--- config.mk ---
export PLATFORM = asap7
export DESIGN_NAME = rst_seq_multi
export DESIGN_NICKNAME = d
export VERILOG_FILES = /design/src/rtl/rst_seq_multi.sv
export SDC_FILE = /design/constraint.sdc
export NUM_CORES = 1
export LEC_CHECK = 0
export BUFFER_PORTS_ARGS = -buffer_cell BUFx2_ASAP7_75t_R
export CAP_MARGIN = 20
export CORE_AREA = 1 1 6.5 9.3
export CORNER = WC
export DETAILED_ROUTE_END_ITERATION = 8
export DIE_AREA = 0 0 7.5 10.3
export PLACE_DENSITY = 0.71
export SYNTH_ARGS = -nofsm -noshare
export SYNTH_HDL_FRONTEND = slang
export SYNTH_SLANG_ARGS = --single-unit
--- constraint.sdc ---
# times in ps, capacitances in fF
create_clock -name clk -period 470 [get_ports clk]
set_clock_uncertainty 15 [all_clocks]
set_input_delay 23.5 -clock clk [delete_from_list [all_inputs] [get_ports clk]]
set_output_delay 23.5 -clock clk [all_outputs]
set_load 1 [all_outputs]
--- src/rtl/rst_seq_multi.sv ---
// rst_seq_multi: lock-synchronised, debounced, staggered multi-domain reset sequencer
// with software warm reset and a saturating lock-loss counter.
module rst_seq_multi #(
   parameter int N_CH           = 4,
   parameter int SYNC_STAGES    = 2,
   parameter int LOCK_FILTER    = 16,
   parameter int DELAY_CYCLES   = 100,
   parameter int STAGGER_CYCLES = 16,
   parameter int SW_HOLD_CYCLES = 8
) (
   input  logic            clk,
   input  logic            reset,
   input  logic            lock_in,
   input  logic            sw_reset_req,
   output logic [N_CH-1:0] reset_n_out,
   output logic            ready,
   output logic [7:0]      lock_loss_cnt
);
   localparam int M1  = LOCK_FILTER > DELAY_CYCLES ? LOCK_FILTER : DELAY_CYCLES;
   localparam int M2  = STAGGER_CYCLES > SW_HOLD_CYCLES ? STAGGER_CYCLES : SW_HOLD_CYCLES;
   localparam int CW  = $clog2((M1 > M2 ? M1 : M2) + 1);
   localparam int CHW = $clog2(N_CH) + 1;

   typedef enum logic [2:0] {WAIT_LOCK, FILTER, DELAY, RELEASE, RUN, SW_HOLD} state_t;

   state_t                 state, state_nxt;
   logic [SYNC_STAGES-1:0] sync;
   logic [CW-1:0]          cnt, cnt_nxt;
   logic [CHW-1:0]         ch, ch_nxt;
   logic [N_CH-1:0]        rstn_nxt;
   logic [7:0]             llc_nxt;
   logic                   lock_s, lock_loss, f_done, d_done, s_done, h_done;

   assign lock_s    = sync[SYNC_STAGES-1];
   assign f_done    = cnt == CW'(LOCK_FILTER - 1);
   assign d_done    = cnt == CW'(DELAY_CYCLES - 1);
   assign s_done    = cnt == CW'(STAGGER_CYCLES - 1);
   assign h_done    = cnt == CW'(SW_HOLD_CYCLES - 1);
   assign lock_loss = !lock_s && (state == DELAY || state == RELEASE || state == RUN || state == SW_HOLD);

   always_ff @(posedge clk or posedge reset) begin
      if (reset) begin
         sync          <= '0;
         state         <= WAIT_LOCK;
         cnt           <= '0;
         ch            <= '0;
         reset_n_out   <= '0;
         ready         <= 1'b0;
         lock_loss_cnt <= '0;
      end else begin
         sync          <= {sync[SYNC_STAGES-2:0], lock_in};
         state         <= state_nxt;
         cnt           <= cnt_nxt;
         ch            <= ch_nxt;
         reset_n_out   <= rstn_nxt;
         ready         <= state_nxt == RUN;
         lock_loss_cnt <= llc_nxt;
      end
   end

   // Lock loss overrides every other transition, including a coincident sw request.
   always_comb begin
      state_nxt = state;
      if (lock_loss)
         state_nxt = WAIT_LOCK;
      else
         case (state)
            WAIT_LOCK: state_nxt = lock_s ? FILTER : WAIT_LOCK;
            FILTER:    state_nxt = !lock_s ? WAIT_LOCK : f_done ? DELAY : FILTER;
            DELAY:     state_nxt = d_done ? (N_CH == 1 ? RUN : RELEASE) : DELAY;
            RELEASE:   state_nxt = (s_done && ch == CHW'(N_CH - 1)) ? RUN : RELEASE;
            RUN:       state_nxt = sw_reset_req ? SW_HOLD : RUN;
            SW_HOLD:   state_nxt = h_done ? DELAY : SW_HOLD;
            default:   state_nxt = WAIT_LOCK;
         endcase
   end

   always_comb begin
      cnt_nxt  = (state_nxt != state || state == WAIT_LOCK || state == RUN || (state == RELEASE && s_done))
                 ? '0 : cnt + CW'(1);
      ch_nxt   = lock_loss ? '0
               : (state == DELAY && d_done) ? CHW'(1)
               : (state == RELEASE && s_done) ? ch + CHW'(1) : ch;
      rstn_nxt = (lock_loss || (state == RUN && sw_reset_req)) ? '0
               : (state == DELAY && d_done) ? reset_n_out | N_CH'(1)
               : (state == RELEASE && s_done) ? reset_n_out | (N_CH'(1) << ch) : reset_n_out;
      llc_nxt  = (lock_loss && (state == RELEASE || state == RUN) && lock_loss_cnt != 8'hff)
                 ? lock_loss_cnt + 8'd1 : lock_loss_cnt;
   end
endmodule
# Word-level counts from Yosys, hierarchy flattened

Index checks and enable logic that the tools add are counted.

Bits in registers: 28
Logic and storage cells: 63

$add $sub $neg: 3
Equality and inequality tests: 13
Shifts and indexed selects: 1
Mux-type cells: 16
Bitwise gates (word level): 1
Reductions and logical operators: 21

Operators with widths:

| cell                  | count |
|---|---|
| $mux W3               | 6 |
| $pmux W3 S6           | 1 |
| $mux W4               | 3 |
| $eq A3 B2 Y1 const B  | 3 |
| $eq A3 B3 Y1 const B  | 3 |
| $add A8 B1 Y8 const B | 1 |
| $logic_or A1 B1 Y1    | 8 |
| $ne A8 B8 Y1 const B  | 1 |
| $add A7 B1 Y7 const B | 1 |
| $eq A7 B3 Y1 const B  | 1 |
| $eq A7 B4 Y1 const B  | 1 |
| $eq A7 B7 Y1 const B  | 1 |
| $logic_and A1 B1 Y1   | 7 |
| $mux W7               | 1 |
| $reduce_bool A3 Y1    | 2 |
| $mux W2               | 2 |
| $or A4 B4 Y4          | 1 |
| $shl A1 B3 Y4 const A | 1 |
| $add A3 B1 Y3 const B | 1 |
| $eq A3 B1 Y1 const B  | 1 |
| $logic_not A3 Y1      | 1 |
| $mux W1               | 3 |
| $ne A3 B3 Y1          | 1 |
| $ne A2 B1 Y1 const B  | 1 |
| other kinds (3)       | 3 |

# Logic depth before layout (Yosys ltp)

Gate-level depths: netlist of run 1.

Word-level depth: 11
Mapped depth: 8
Depth with buffers taken out: 6

# Worst setup path after synthesis of run 1

No wires, ideal clock.

Path type: flip-flop to flip-flop
Start point: register cnt[0]
End point: register cnt[2]
Arrival time: 459.8 ps
Required time: 418.1 ps
Slack: -41.7 ps
Stages on the path, launching flop included: 8
Buffers on the path: 1
Path through: DFFASRHQNx1 OR4x1 BUFx3 OR5x1 AND2x2 AOI211x1 OA33x2 AND5x1

Longest elaborated chain between the ends: 10
Elaborated cells on any way between the ends: 18
Those cells by class: 1 x add/sub; 4 x eq/ne; 8 x mux; 5 x reduce/logical

Ends and longest elaborated chain:

| what                                                  | line   | text |
|---|---|---|
| start: declaration                                    | 28     | `logic [CW-1:0] cnt, cnt_nxt;` |
| start signal: assignment                              | 53     | `cnt <= cnt_nxt;` |
| $eq A7 B4 Y1                                          | 35, 37 |  |
| $mux W2 / $logic_and A1 B1 Y1 (equally long branches) | 69, 71 |  |
| $mux W2 / $mux W3 (equally long branches)             | 69, 71 |  |
| $pmux W3 S6                                           | 67     | `case (state)` |
| $mux W3                                               | 64     | `if (lock_loss)` |
| $ne A3 B3 Y1                                          | 79     | `cnt_nxt = (state_nxt != state \|\| state == WAIT_LOCK \|\| state == RUN \|\| (state == RELEASE && s_done))` |
| $logic_or A1 B1 Y1 (3 in series)                      | 79     |  |
| $mux W7 *                                             | 80     | `? '0 : cnt + CW'(1);` |
| net cnt_nxt[2]                                        | 28     |  |

Mark *: on every way through the listed nets, which the timed path passes. The rest lies on a longest branch.
A chain may end at the register's enable or synchronous reset.

# Final worst setup path of run 1

Start point: register cnt[2]
End point: register cnt[5]

Same word-level chain as after synthesis.

==> impl_metrics.env, run 1 <==
export IMPL_synth_top_area_share_pct=47.3
export IMPL_crit_fanout=4
export IMPL_critPathCaptureType="flop"
export IMPL_nets=229
export IMPL_cts_tree="done"
export IMPL_crit_type="reg -> reg"
export IMPL_worstMarginPinSlew_ps=161
export IMPL_core_um2=44.2
export IMPL_seqPwrFrac_pct=53.5
export IMPL_timing_fmax_mhz=2150
export IMPL_die_height_um=10.3
export IMPL_synth_top_cells_by_area="DFFASRHQNx1 (47%), XNOR2x2 (5.0%), INVx1 (4.7%), AND3x1 (3.9%), OR3x1 (3.9%)"
export IMPL_cts_root_buffer="BUFx2"
export IMPL_insertion_delay_ps=78
export IMPL_clock_sinks=28
export IMPL_synth_seq_cells=28
export IMPL_viasPerCell=5.70
export IMPL_synth_area_leader_cell="DFFASRHQNx1"
export IMPL_grt_max_degree=17
export IMPL_slowest_delay_ps=110
export IMPL_combPwrFrac_pct=12.5
export IMPL_p_per_area_nw_per_um2=2300
export IMPL_fin_crit_sh_pct=99.2
export IMPL_p_int_w=0.0000438
export IMPL_clockPowerShare_pct=34.0
export IMPL_ir_drop_uv=1600
export IMPL_io_buffers=16
export IMPL_netlist_top_cells_count="DFFASRHQNx1 (28), INVx1 (24), AND3x1 (10), OR3x1 (10), OR4x1 (8)"
export IMPL_status="complete, no violations"
export IMPL_die_w_um=7.50
export IMPL_num_rows=30
export IMPL_area_delta_synth_final_pct=27.2
export IMPL_fillers=239
export IMPL_routabilityCongestion=0.550
export IMPL_crit_required_ps=513
export IMPL_wire_per_inst_um=1.44
export IMPL_ys_warnings_count=1
export IMPL_design_power_total_w=0.0000658
export IMPL_grt_pass1_wl_um=695
export IMPL_grt_total_usage_pct=6.75
export IMPL_cp_start_kind="flop"
export IMPL_synth_area_um2=22.4
export IMPL_synth_distinct_cells=27
export IMPL_drt_initial_drc_count=43
export IMPL_min_period_ps=466
export IMPL_diodes=0
export IMPL_antenna_left=0
export IMPL_drt_first_pass_iters=2
export IMPL_layout_drive_gt1_share_pct=33.9
export IMPL_cts_reportedPaths_clkPinSlew_ps=73
export IMPL_start_util_pct=50.8
export IMPL_switching_share_pct=33.0
export IMPL_yosysSeqAreaShare_pct=47.3
export IMPL_crit_chain="OR4x1 > OR5x1 > AND2x2 > AOI211x1 > OA33x2 > AND5x1"
export IMPL_relSlewSlack_pct=49.8
export IMPL_clk_path_buf_depth=2
export IMPL_drv_slew=0
export IMPL_grt_setup_unrepaired="yes"
export IMPL_die_area_um2=77.3
export IMPL_yosysMostFrequentCell="DFFASRHQNx1"
export IMPL_syn_inst=154
export IMPL_synthArstFlopShare_pct=100
export IMPL_rr_startpoint="cnt[2]"
export IMPL_drv_cap=0
export IMPL_drc=0
export IMPL_crit_slowest_cell="DFFASRHQNx1"
export IMPL_dp_hpwl_um=339
export IMPL_arrival_ps=509
export IMPL_grt_ovfl_total=0
export IMPL_syn_mean_instance_area_um2=0.146
export IMPL_crit_family="simple AND/OR/NAND/NOR gates"
export IMPL_htree_num_levels=1
export IMPL_setup_violations=0
export IMPL_wirelength_um=410
export IMPL_cp_buffers_inverters=0
export IMPL_worstSetupStartpoint="cnt[2]"
export IMPL_synth_ff_type="DFFASRHQNx1"
export IMPL_hold_viol=0
export IMPL_hold_path_class="in -> async"
export IMPL_leakage_nw=305
export IMPL_power_switching_w=0.0000217
export IMPL_setup_tns_final_ps=0
export IMPL_num_io_pins=17
export IMPL_vias=1620
export IMPL_grt_pass1_vias=1579
export IMPL_numCtsBuffers=3
cell type report:
cell class	instances	area (µm²)	share of cell area, %
Tap cell	60	1.75	6.13
Timing Repair Buffer	45	3.31	11.6
Sequential cell	28	10.6	37.2
Clock buffer	3	0.219	0.766
Multi-Input combinational cell	95	10.3	36.1
Inverter	24	1.05	3.68
Clock inverter	1	0.0729	0.255
Tie cell	28	1.22	4.29
through the flow:
stage / hold slack [ps] / setup slack [ps] / utilization, % / instance area, µm² / instances
global placement: 15.3 / 12.3 / 62.4 / 27.6 / 271
floorplan: -10.4 / -27.8 / - / 23.6 / 181
global route: 8.72 / -5.54 / 64.6 / 28.5 / 284
finish: 6.87 / 3.89 / 64.6 / 28.5 / 284
detailed placement: 15.4 / 6.33 / 62.4 / 27.6 / 271
CTS: 6.96 / 1.75 / 64.4 / 28.4 / 283
metal layers:
layer / wire, µm / vias to the layer above / track usage, % / part of all wire, %
M7: 0 / - / 0 / 0
M1: - / 634 / - / -
M4: 27 / 12 / 1.31 / 6.6
M3: 247 / 67 / 16.2 / 60
M6: 0 / 0 / 0 / 0
M2: 123 / 907 / 12.6 / 30
M5: 11 / 0 / 2.09 / 2.7
registers in the layout, summed over array words and instances, names as in the netlist:
| name | count |
|---|---|
| ready | 1 |
| sync | 2 |
| reset_n_out | 4 |
| ch | 3 |
| lock_loss_cnt | 8 |
| state | 3 |
| cnt | 7 |
cell families (layout without fill, tap and decap cells):
group / Yosys count / count (layout) / share of synthesized area, %
and+or+nand+nor: 59 / 59 / 24.9
other: 1 / 28 / 0.195
DFF: 28 / 28 / 47.3
buffers and inverters: 30 / 73 / 6.69
xor gates and xnor gates: 10 / 10 / 7.15
AOI/OAI and AO/OA: 26 / 26 / 13.8
power groups by stage:
stage | sequential (W) | combinational, W | clock, W
5_1_grt | 0.0000352 | 0.00000876 | 0.0000239
2_1_floorplan | 0.0000365 | 0.00000537 | 0
3_3_place_gp | 0.0000364 | 0.00000713 | 0
4_1_cts | 0.0000352 | 0.00000813 | 0.0000229
3_5_place_dp | 0.0000364 | 0.00000724 | 0
6_report | 0.0000352 | 0.00000824 | 0.0000223
what timing repair did:
action | 4_1_cts | 5_1_grt
setup buffers | 0 | 1
endpoints found under the hold margin | 17 | 0
endpoints found under the setup margin | 0 | 2
hold buffers | 8 | 0
gates resized for setup | 0 | 1
worst paths after layout:
check	end	slack, ps	depth (start not counted)
worst max-delay path	cnt[5]	4	6
worst min-delay path	sync[0]	7	4
worst max register to register	cnt[5]	4	6
worst min register to register	sync[1]	50	1
max in group asynchronous	reset_n_out[1]	286	5
min in group clk	sync[0]	22	5
placed cells by master (no fill, tap or decap), types with 2 or more instances in the layout:
cell         instances
BUFx2               46
DFFASRHQNx1         28
TIEHIx1             28
INVx1               24
OR3x1               10
AND3x1              10
OR4x1                8
AOI21x1              7
XNOR2x2              7
NOR2x1               6
AND2x2               6
NAND2x1              5
OR2x2                5
OAI21x1              5
OA21x2               3
AO21x1               3
AOI211x1             3
AND4x1               3
XOR2x2               3
NAND3x1              2
OR5x1                2
AND5x1               2
BUFx3                2
tightest hold or removal path, stage by stage:
cell	delay, ps
BUFx2	23
BUFx2	26
BUFx2	26
INVx1	64
(Power assumes the default switching activity.)
==> inputs of run 2 (changes only) <==
==> config.mk (replaced) <==
export PLATFORM = asap7
export DESIGN_NAME = rst_seq_multi
export DESIGN_NICKNAME = d
export VERILOG_FILES = /design/src/rtl/rst_seq_multi.sv
export SDC_FILE = /design/constraint.sdc
export NUM_CORES = 1
export LEC_CHECK = 0
export ABC_AREA = 1
export BUFFER_PORTS_ARGS = -buffer_cell BUFx2_ASAP7_75t_R
export CAP_MARGIN = 20
export CORE_AREA = 1 1 8.1 11.7
export CORNER = WC
export DETAILED_ROUTE_END_ITERATION = 8
export DIE_AREA = 0 0 9.1 12.7
export PLACE_DENSITY = 0.49
export SYNTH_ARGS = -nofsm -noshare
export SYNTH_HDL_FRONTEND = slang
export SYNTH_SLANG_ARGS = --single-unit
==> run 2 against run 1 <==
Worst hold slack gained 1.6 ps. Die area grew 50%. First-iteration DRC count shrank 72%. Via count grew 0.12%. Fmax grew 2.0%. Setup slack gained 9.0 ps. Power shrank 1.9%. Clock-buffer cell count is the same. Clock power grew 4%. Combinational power grew 4.6%. Register-to-register slack gained 9 ps. Synthesized cell count grew 6.5%.
==> impl_metrics.env, run 2 <==
export IMPL_ys_warnings_count=1
export IMPL_setup_tns_final_ps=0
export IMPL_combPwrFrac_pct=13.4
export IMPL_clock_sinks=28
export IMPL_cts_reportedPaths_clkPinSlew_ps=81
export IMPL_viasPerCell=5.02
export IMPL_area_delta_synth_final_pct=31.1
export IMPL_cts_root_buffer="BUFx2"
export IMPL_synth_seq_cells=28
export IMPL_hold_viol=0
export IMPL_crit_fanout=7
export IMPL_wl_m3_um=234
export IMPL_drc=0
export IMPL_timing_fmax_mhz=2190
export IMPL_ff2ff_path_depth=8
export IMPL_drt_initial_drc_count=12
export IMPL_min_period_ps=457
export IMPL_die_height_um=12.7
export IMPL_seqPwrFrac_pct=50.4
export IMPL_nets=250
export IMPL_worstMarginPinSlew_ps=187
export IMPL_reg_largest_list="lock_loss_cnt: 8 flops, cnt: 7 flops, reset_n_out: 4 flops"
export IMPL_p_int_w=0.0000408
export IMPL_setup_violations=0
export IMPL_synthArstFlopShare_pct=100
export IMPL_synth_ff_type="DFFASRHQNx1"
export IMPL_wl_m2_um=151
export IMPL_htree_num_levels=1
export IMPL_fin_crit_sh_pct=97.3
export IMPL_grt_total_usage_pct=4.79
export IMPL_largest_register="lock_loss_cnt"
export IMPL_num_io_pins=17
export IMPL_syn_mean_instance_area_um2=0.149
export IMPL_dpl_cell_count=298
export IMPL_insertion_delay_ps=82
export IMPL_antenna_left=0
export IMPL_status="complete, no violations"
export IMPL_grt_ovfl_total=0
export IMPL_slowest_delay_ps=120
export IMPL_fillers=423
export IMPL_yosysSeqAreaShare_pct=43.4
export IMPL_syn_inst=164
export IMPL_largest_reg_flops=8
export IMPL_synth_top_cells_by_area="DFFASRHQNx1 (43%), NOR3x1 (6.6%), AOI21x1 (6.2%), XOR2x2 (5.2%), INVx1 (4.8%)"
export IMPL_dp_hpwl_um=320
export IMPL_die_area_um2=116
export IMPL_cp_start_kind="flop"
export IMPL_clockPowerShare_pct=36.2
export IMPL_crit_type="reg -> reg"
export IMPL_grt_setup_unrepaired="no"
export IMPL_io_buffers=16
export IMPL_vias=1622
export IMPL_final_cells=323
export IMPL_cts_tree="done"
export IMPL_crit_required_ps=504
export IMPL_diodes=0
export IMPL_layout_common_cells="BUFx2 (50), DFFASRHQNx1 (28), TIEHIx1 (28)"
export IMPL_power_switching_w=0.0000233
export IMPL_clk_path_buf_depth=2
export IMPL_crit_chain="NOR2x1 > NAND2x2 > NOR2x2 > AOI21x1 > NOR2x1 > AOI21x1 > XOR2x2 > NOR3x1"
export IMPL_synth_area_um2=24.5
export IMPL_numCtsBuffers=3
export IMPL_netlist_top_cells_count="DFFASRHQNx1 (28), INVx1 (27), AOI21x1 (13), NOR2x1 (13), NOR3x1 (10)"
export IMPL_synth_top_area_share_pct=43.4
export IMPL_route_m4_wl_um=13
export IMPL_leakage_nw=377
export IMPL_switching_share_pct=36.2
export IMPL_wirelength_um=413
export IMPL_core_um2=74.5
export IMPL_crit_slowest_cell="DFFASRHQNx1"
export IMPL_start_util_pct=32.8
export IMPL_routabilityCongestion=0.539
export IMPL_min_path_cells=6
export IMPL_drt_first_pass_iters=2
export IMPL_drv_cap=0
export IMPL_p_per_area_nw_per_um2=2010
export IMPL_arrival_ps=491
export IMPL_ir_drop_uv=943
export IMPL_yosysMostFrequentCell="DFFASRHQNx1"
export IMPL_drv_slew=0
export IMPL_relSlewSlack_pct=41.6
export IMPL_grt_pass1_vias=1580
export IMPL_layout_drive_gt1_share_pct=39.2
export IMPL_hold_path_class="in -> reg"
export IMPL_layout_commonest_cell="BUFx2"
export IMPL_die_w_um=9.10
export IMPL_critPathCaptureType="flop"
export IMPL_num_rows=39
export IMPL_synth_area_leader_cell="DFFASRHQNx1"
export IMPL_synth_distinct_cells=27
export IMPL_grt_pass1_wl_um=695
export IMPL_grt_max_degree=29
export IMPL_wire_per_inst_um=1.28
[run 2: cell types whose count changed in the layout (fill, tap and decap cells not counted), moves of 4 or more]
| cell | change |
|---|---|
| NOR3x1 | +10 |
| OR3x1 | -8 |
| NOR2x1 | +7 |
| AOI21x1 | +6 |
| OR4x1 | -6 |
| INVx2 | +5 |
| XOR2x2 | +5 |
| BUFx2 | +4 |
| NOR2x2 | +4 |
| OA21x2 | +4 |
| OR2x2 | -4 |
[run 2: repair_timing]
action,CTS,global route
pin swaps,0,7
setup buffers,1,13
hold buffers,7,0
hold endpoints to repair,35,0
setup endpoints to repair,7,9
resized for setup,0,3
[run 2: final timing paths]
check | startpoint | end | slack (ps)
min in group asynchronous | reset | cnt[1] | 10
max in group asynchronous | reset | reset_n_out[1] | 374
setup / recovery | cnt[3] | cnt[0] | 13
hold / removal | sw_reset_req | ready | 8
hold reg to reg | sync[0] | sync[1] | 50
setup reg to reg | cnt[3] | cnt[0] | 13
[run 2: area by class of cell]
type / instances / area, µm² / share of cell area [%]
multi-input combinational: 104 / 12.3 / 38.5
sequential: 28 / 10.6 / 33.1
timing repair buffer: 51 / 3.89 / 12.1
tap: 78 / 2.27 / 7.09
inverter: 30 / 1.43 / 4.46
tie: 28 / 1.22 / 3.82
clock buffer: 3 / 0.219 / 0.682
clock inverter: 1 / 0.0729 / 0.227
[run 2: stage by stage]
step           total power (W)  cell area [µm²]  hold WS, ps  setup WS [ps]  utilization (%)
2_1_floorplan        0.0000395             25.6        -10.4           7.25                -
4_1_cts              0.0000652             30.9         4.96           1.52             41.5
6_report             0.0000645             32.1         8.47           12.9             43.0
3_3_place_gp         0.0000410             30.0         15.3           3.38             40.3
5_1_grt              0.0000679             32.1         1.70          0.587             43.0
3_5_place_dp         0.0000411             30.0         15.4           1.25             40.3
[run 2: power groups by stage]
stage / Combinational, W / Clock [W] / Sequential, W
after global placement: 0.00000741 / 0 / 0.0000336
after CTS: 0.00000819 / 0.0000244 / 0.0000326
final: 0.00000862 / 0.0000233 / 0.0000325
after floorplan: 0.00000562 / 0 / 0.0000339
after global routing: 0.00000925 / 0.0000260 / 0.0000326
after detailed placement: 0.00000741 / 0 / 0.0000336
[run 2: cells by family (layout without fill, tap and decap cells)]
logic type,after synthesis,after routing,share of synthesized area [%]
simple gates,59,59,27.3
buf+inv,31,85,5.96
flops,28,28,43.4
xor+xnor,12,12,7.87
other cells,1,28,0.179
compound gates,33,33,15.3
[run 2: layer usage]
metal  share of wire, %  track usage (%)
M7                    0                0
M6                    0                0
M5                  3.1             2.04
M4                  3.1             1.14
M3                   57             10.5
M2                   37             9.49
[run 2: critical path: cells and delay by family, from the launching register on]
kind / cells / cell delay [ps]
AOI/OAI and AO/OA: 2 / 63
xor gates and xnor gates: 1 / 70
DFF: 1 / 120
and+or+nand+nor: 5 / 154
==> inputs of run 3 (changes only) <==
==> config.mk (replaced) <==
export PLATFORM = asap7
export DESIGN_NAME = rst_seq_multi
export DESIGN_NICKNAME = d
export VERILOG_FILES = /design/src/rtl/rst_seq_multi.sv
export SDC_FILE = /design/constraint.sdc
export NUM_CORES = 1
export LEC_CHECK = 0
export BUFFER_PORTS_ARGS = -buffer_cell BUFx2_ASAP7_75t_R
export CAP_MARGIN = 20
export CORE_AREA = 1 1 7.7 11.2
export CORNER = WC
export DETAILED_ROUTE_END_ITERATION = 8
export DIE_AREA = 0 0 8.7 12.2
export PLACE_DENSITY = 0.5
export SYNTH_ARGS = -nofsm -noshare
export SYNTH_HDL_FRONTEND = slang
export SYNTH_SLANG_ARGS = --single-unit
==> run 3 against run 2 <==
The flow now finishes with violations (setup timing). Critical endpoint is now cnt[2]. Global-route usage is 0.57 points higher. Clock-buffer cell count stayed put. Die area is 8.2% lower. Power is 3.3% higher. First-iteration DRC count grew to 2.8 times the previous value. Via count is 1.4% lower. Combinational power is 2% lower. Largest power group unchanged. Critical path type unchanged. Fmax is 3.6% lower. Sequential power is 8.3% higher. Sequential cell count stayed put. Highest routed layer unchanged.
==> impl_metrics.env, run 3 (synthesis results as in run 1) <==
export IMPL_vias=1600
export IMPL_grt_setup_unrepaired="yes"
export IMPL_grt_total_usage_pct=5.36
export IMPL_htree_num_levels=1
export IMPL_drv_cap=0
export IMPL_finalWorstSetupSlack_ps=-4.09
export IMPL_die_height_um=12.2
export IMPL_drt_initial_drc_count=34
export IMPL_layout_common_cells="BUFx2 (49), DFFASRHQNx1 (28), TIEHIx1 (28)"
export IMPL_clock_sinks=28
export IMPL_die_w_um=8.70
export IMPL_setup_violations=2
export IMPL_area_delta_synth_final_pct=30.3
export IMPL_p_per_area_nw_per_um2=2280
export IMPL_layout_commonest_cell="BUFx2"
export IMPL_io_buffers=16
export IMPL_drt_first_pass_iters=3
export IMPL_nets=233
export IMPL_largest_reg_flops=8
export IMPL_largest_register="lock_loss_cnt"
export IMPL_grt_ovfl_total=0
export IMPL_viasPerCell=5.30
export IMPL_insertion_delay_ps=80
export IMPL_hold_viol=0
export IMPL_fillers=376
export IMPL_start_util_pct=33.8
export IMPL_dpl_cell_count=287
export IMPL_routabilityCongestion=0.542
export IMPL_cp_start_kind="flop"
export IMPL_crit_required_ps=514
export IMPL_grt_pass1_wl_um=749
export IMPL_leakage_nw=312
export IMPL_final_cells=302
export IMPL_wirelength_um=433
export IMPL_grt_pass1_vias=1690
export IMPL_violations="setup timing"
export IMPL_wire_per_inst_um=1.43
export IMPL_holdWs_ps=10.5
export IMPL_layout_drive_gt1_share_pct=35.1
export IMPL_num_io_pins=17
export IMPL_grt_max_degree=29
export IMPL_min_period_ps=474
export IMPL_timing_fmax_mhz=2110
export IMPL_clk_path_buf_depth=2
export IMPL_critPathCaptureType="flop"
export IMPL_fin_crit_sh_pct=101
export IMPL_numCtsBuffers=3
export IMPL_cts_root_buffer="BUFx2"
export IMPL_arrival_ps=518
export IMPL_cts_reportedPaths_clkPinSlew_ps=78
export IMPL_worstMarginPinSlew_ps=192
export IMPL_reg_largest_list="lock_loss_cnt: 8 flops, cnt: 7 flops, reset_n_out: 4 flops"
export IMPL_dp_hpwl_um=343
export IMPL_antenna_left=0
export IMPL_core_um2=66.4
export IMPL_crit_fanout=4
export IMPL_crit_type="reg -> reg"
export IMPL_ir_drop_uv=866
export IMPL_diodes=0
export IMPL_status="complete, but fails checks"
export IMPL_num_rows=37
export IMPL_die_area_um2=106
export IMPL_drv_slew=0
export IMPL_hold_path_class="in -> async"
export IMPL_cts_tree="done"
export IMPL_drc=0
export IMPL_relSlewSlack_pct=39.9
==> run 3: what timing repair did <==
action,in CTS,in global routing
setup buffers,3,1
hold buffers,7,0
pin swaps,1,3
endpoints found under the hold margin,33,0
endpoints found under the setup margin,3,5
resized for setup,1,1
==> run 3: stage by stage <==
step           TNS (ps)  setup slack (ps)  util [%]  power [W]  instance area [µm²]
2_1_floorplan     -73.9             -27.8         -  0.0000419                 23.6
3_3_place_gp          0              1.70      42.4  0.0000436                 28.1
3_5_place_dp      -11.5             -6.67      42.4  0.0000437                 28.1
4_1_cts           -7.69             -4.32      43.9  0.0000670                 29.2
5_1_grt           -35.2             -14.2      44.1  0.0000694                 29.2
6_report          -7.62             -4.09      44.1  0.0000666                 29.2
==> run 3: final timing paths <==
path / from / end / slack, ps / depth (start not counted)
worst max-delay path: cnt[0] / cnt[2] / -4 / 6
worst min-delay path: reset / reset_n_out[1] / 11 / 4
worst max register to register: cnt[0] / cnt[2] / -4 / 6
worst min register to register: sync[0] / sync[1] / 52 / 1
max in group asynchronous: reset / cnt[5] / 374 / 4
min in group clk: lock_in / sync[0] / 19 / 5
==> run 3: area by class of cell <==
| cell class | instances | area (µm²) | area share (%) |
|---|---|---|---|
| multi-input cells | 95 | 10.3 | 35.2 |
| tie cells | 28 | 1.22 | 4.19 |
| repair buffers | 49 | 3.62 | 12.4 |
| clock inverters | 1 | 0.0729 | 0.249 |
| well taps | 74 | 2.16 | 7.38 |
| clock buffers | 3 | 0.219 | 0.748 |
| flip-flops and latches | 28 | 10.6 | 36.3 |
| inverters | 24 | 1.05 | 3.59 |
==> run 3: worst max-delay path, stage by stage, from the launching register on <==
cell and delay, ps:
DFFASRHQNx1 110, OR4x1 80, OR5x1 80, AND2x2 46, AOI211x1 21, OA33x2 46
AND5x1 58
==> run 3: power breakdown <==
part,internal (W),switching (W),leakage (nW)
Sequential,0.0000347,0.000000397,58.0
Combinational,0.00000318,0.00000503,250
Clock,0.00000601,0.0000169,3.89
Total,0.0000439,0.0000224,312
==> run 3: metal layers <==
metal | share of wire (%) | routed length (µm) | GRT usage [%] | up-vias
M6 | 0 | 0 | 0 | 0
M5 | 2.3 | 10 | 1.55 | 0
M4 | 4.4 | 19 | 1.08 | 11
M3 | 60 | 258 | 13.4 | 47
M7 | 0 | 0 | 0 | -
M1 | - | - | - | 642
M2 | 33 | 145 | 9.50 | 900
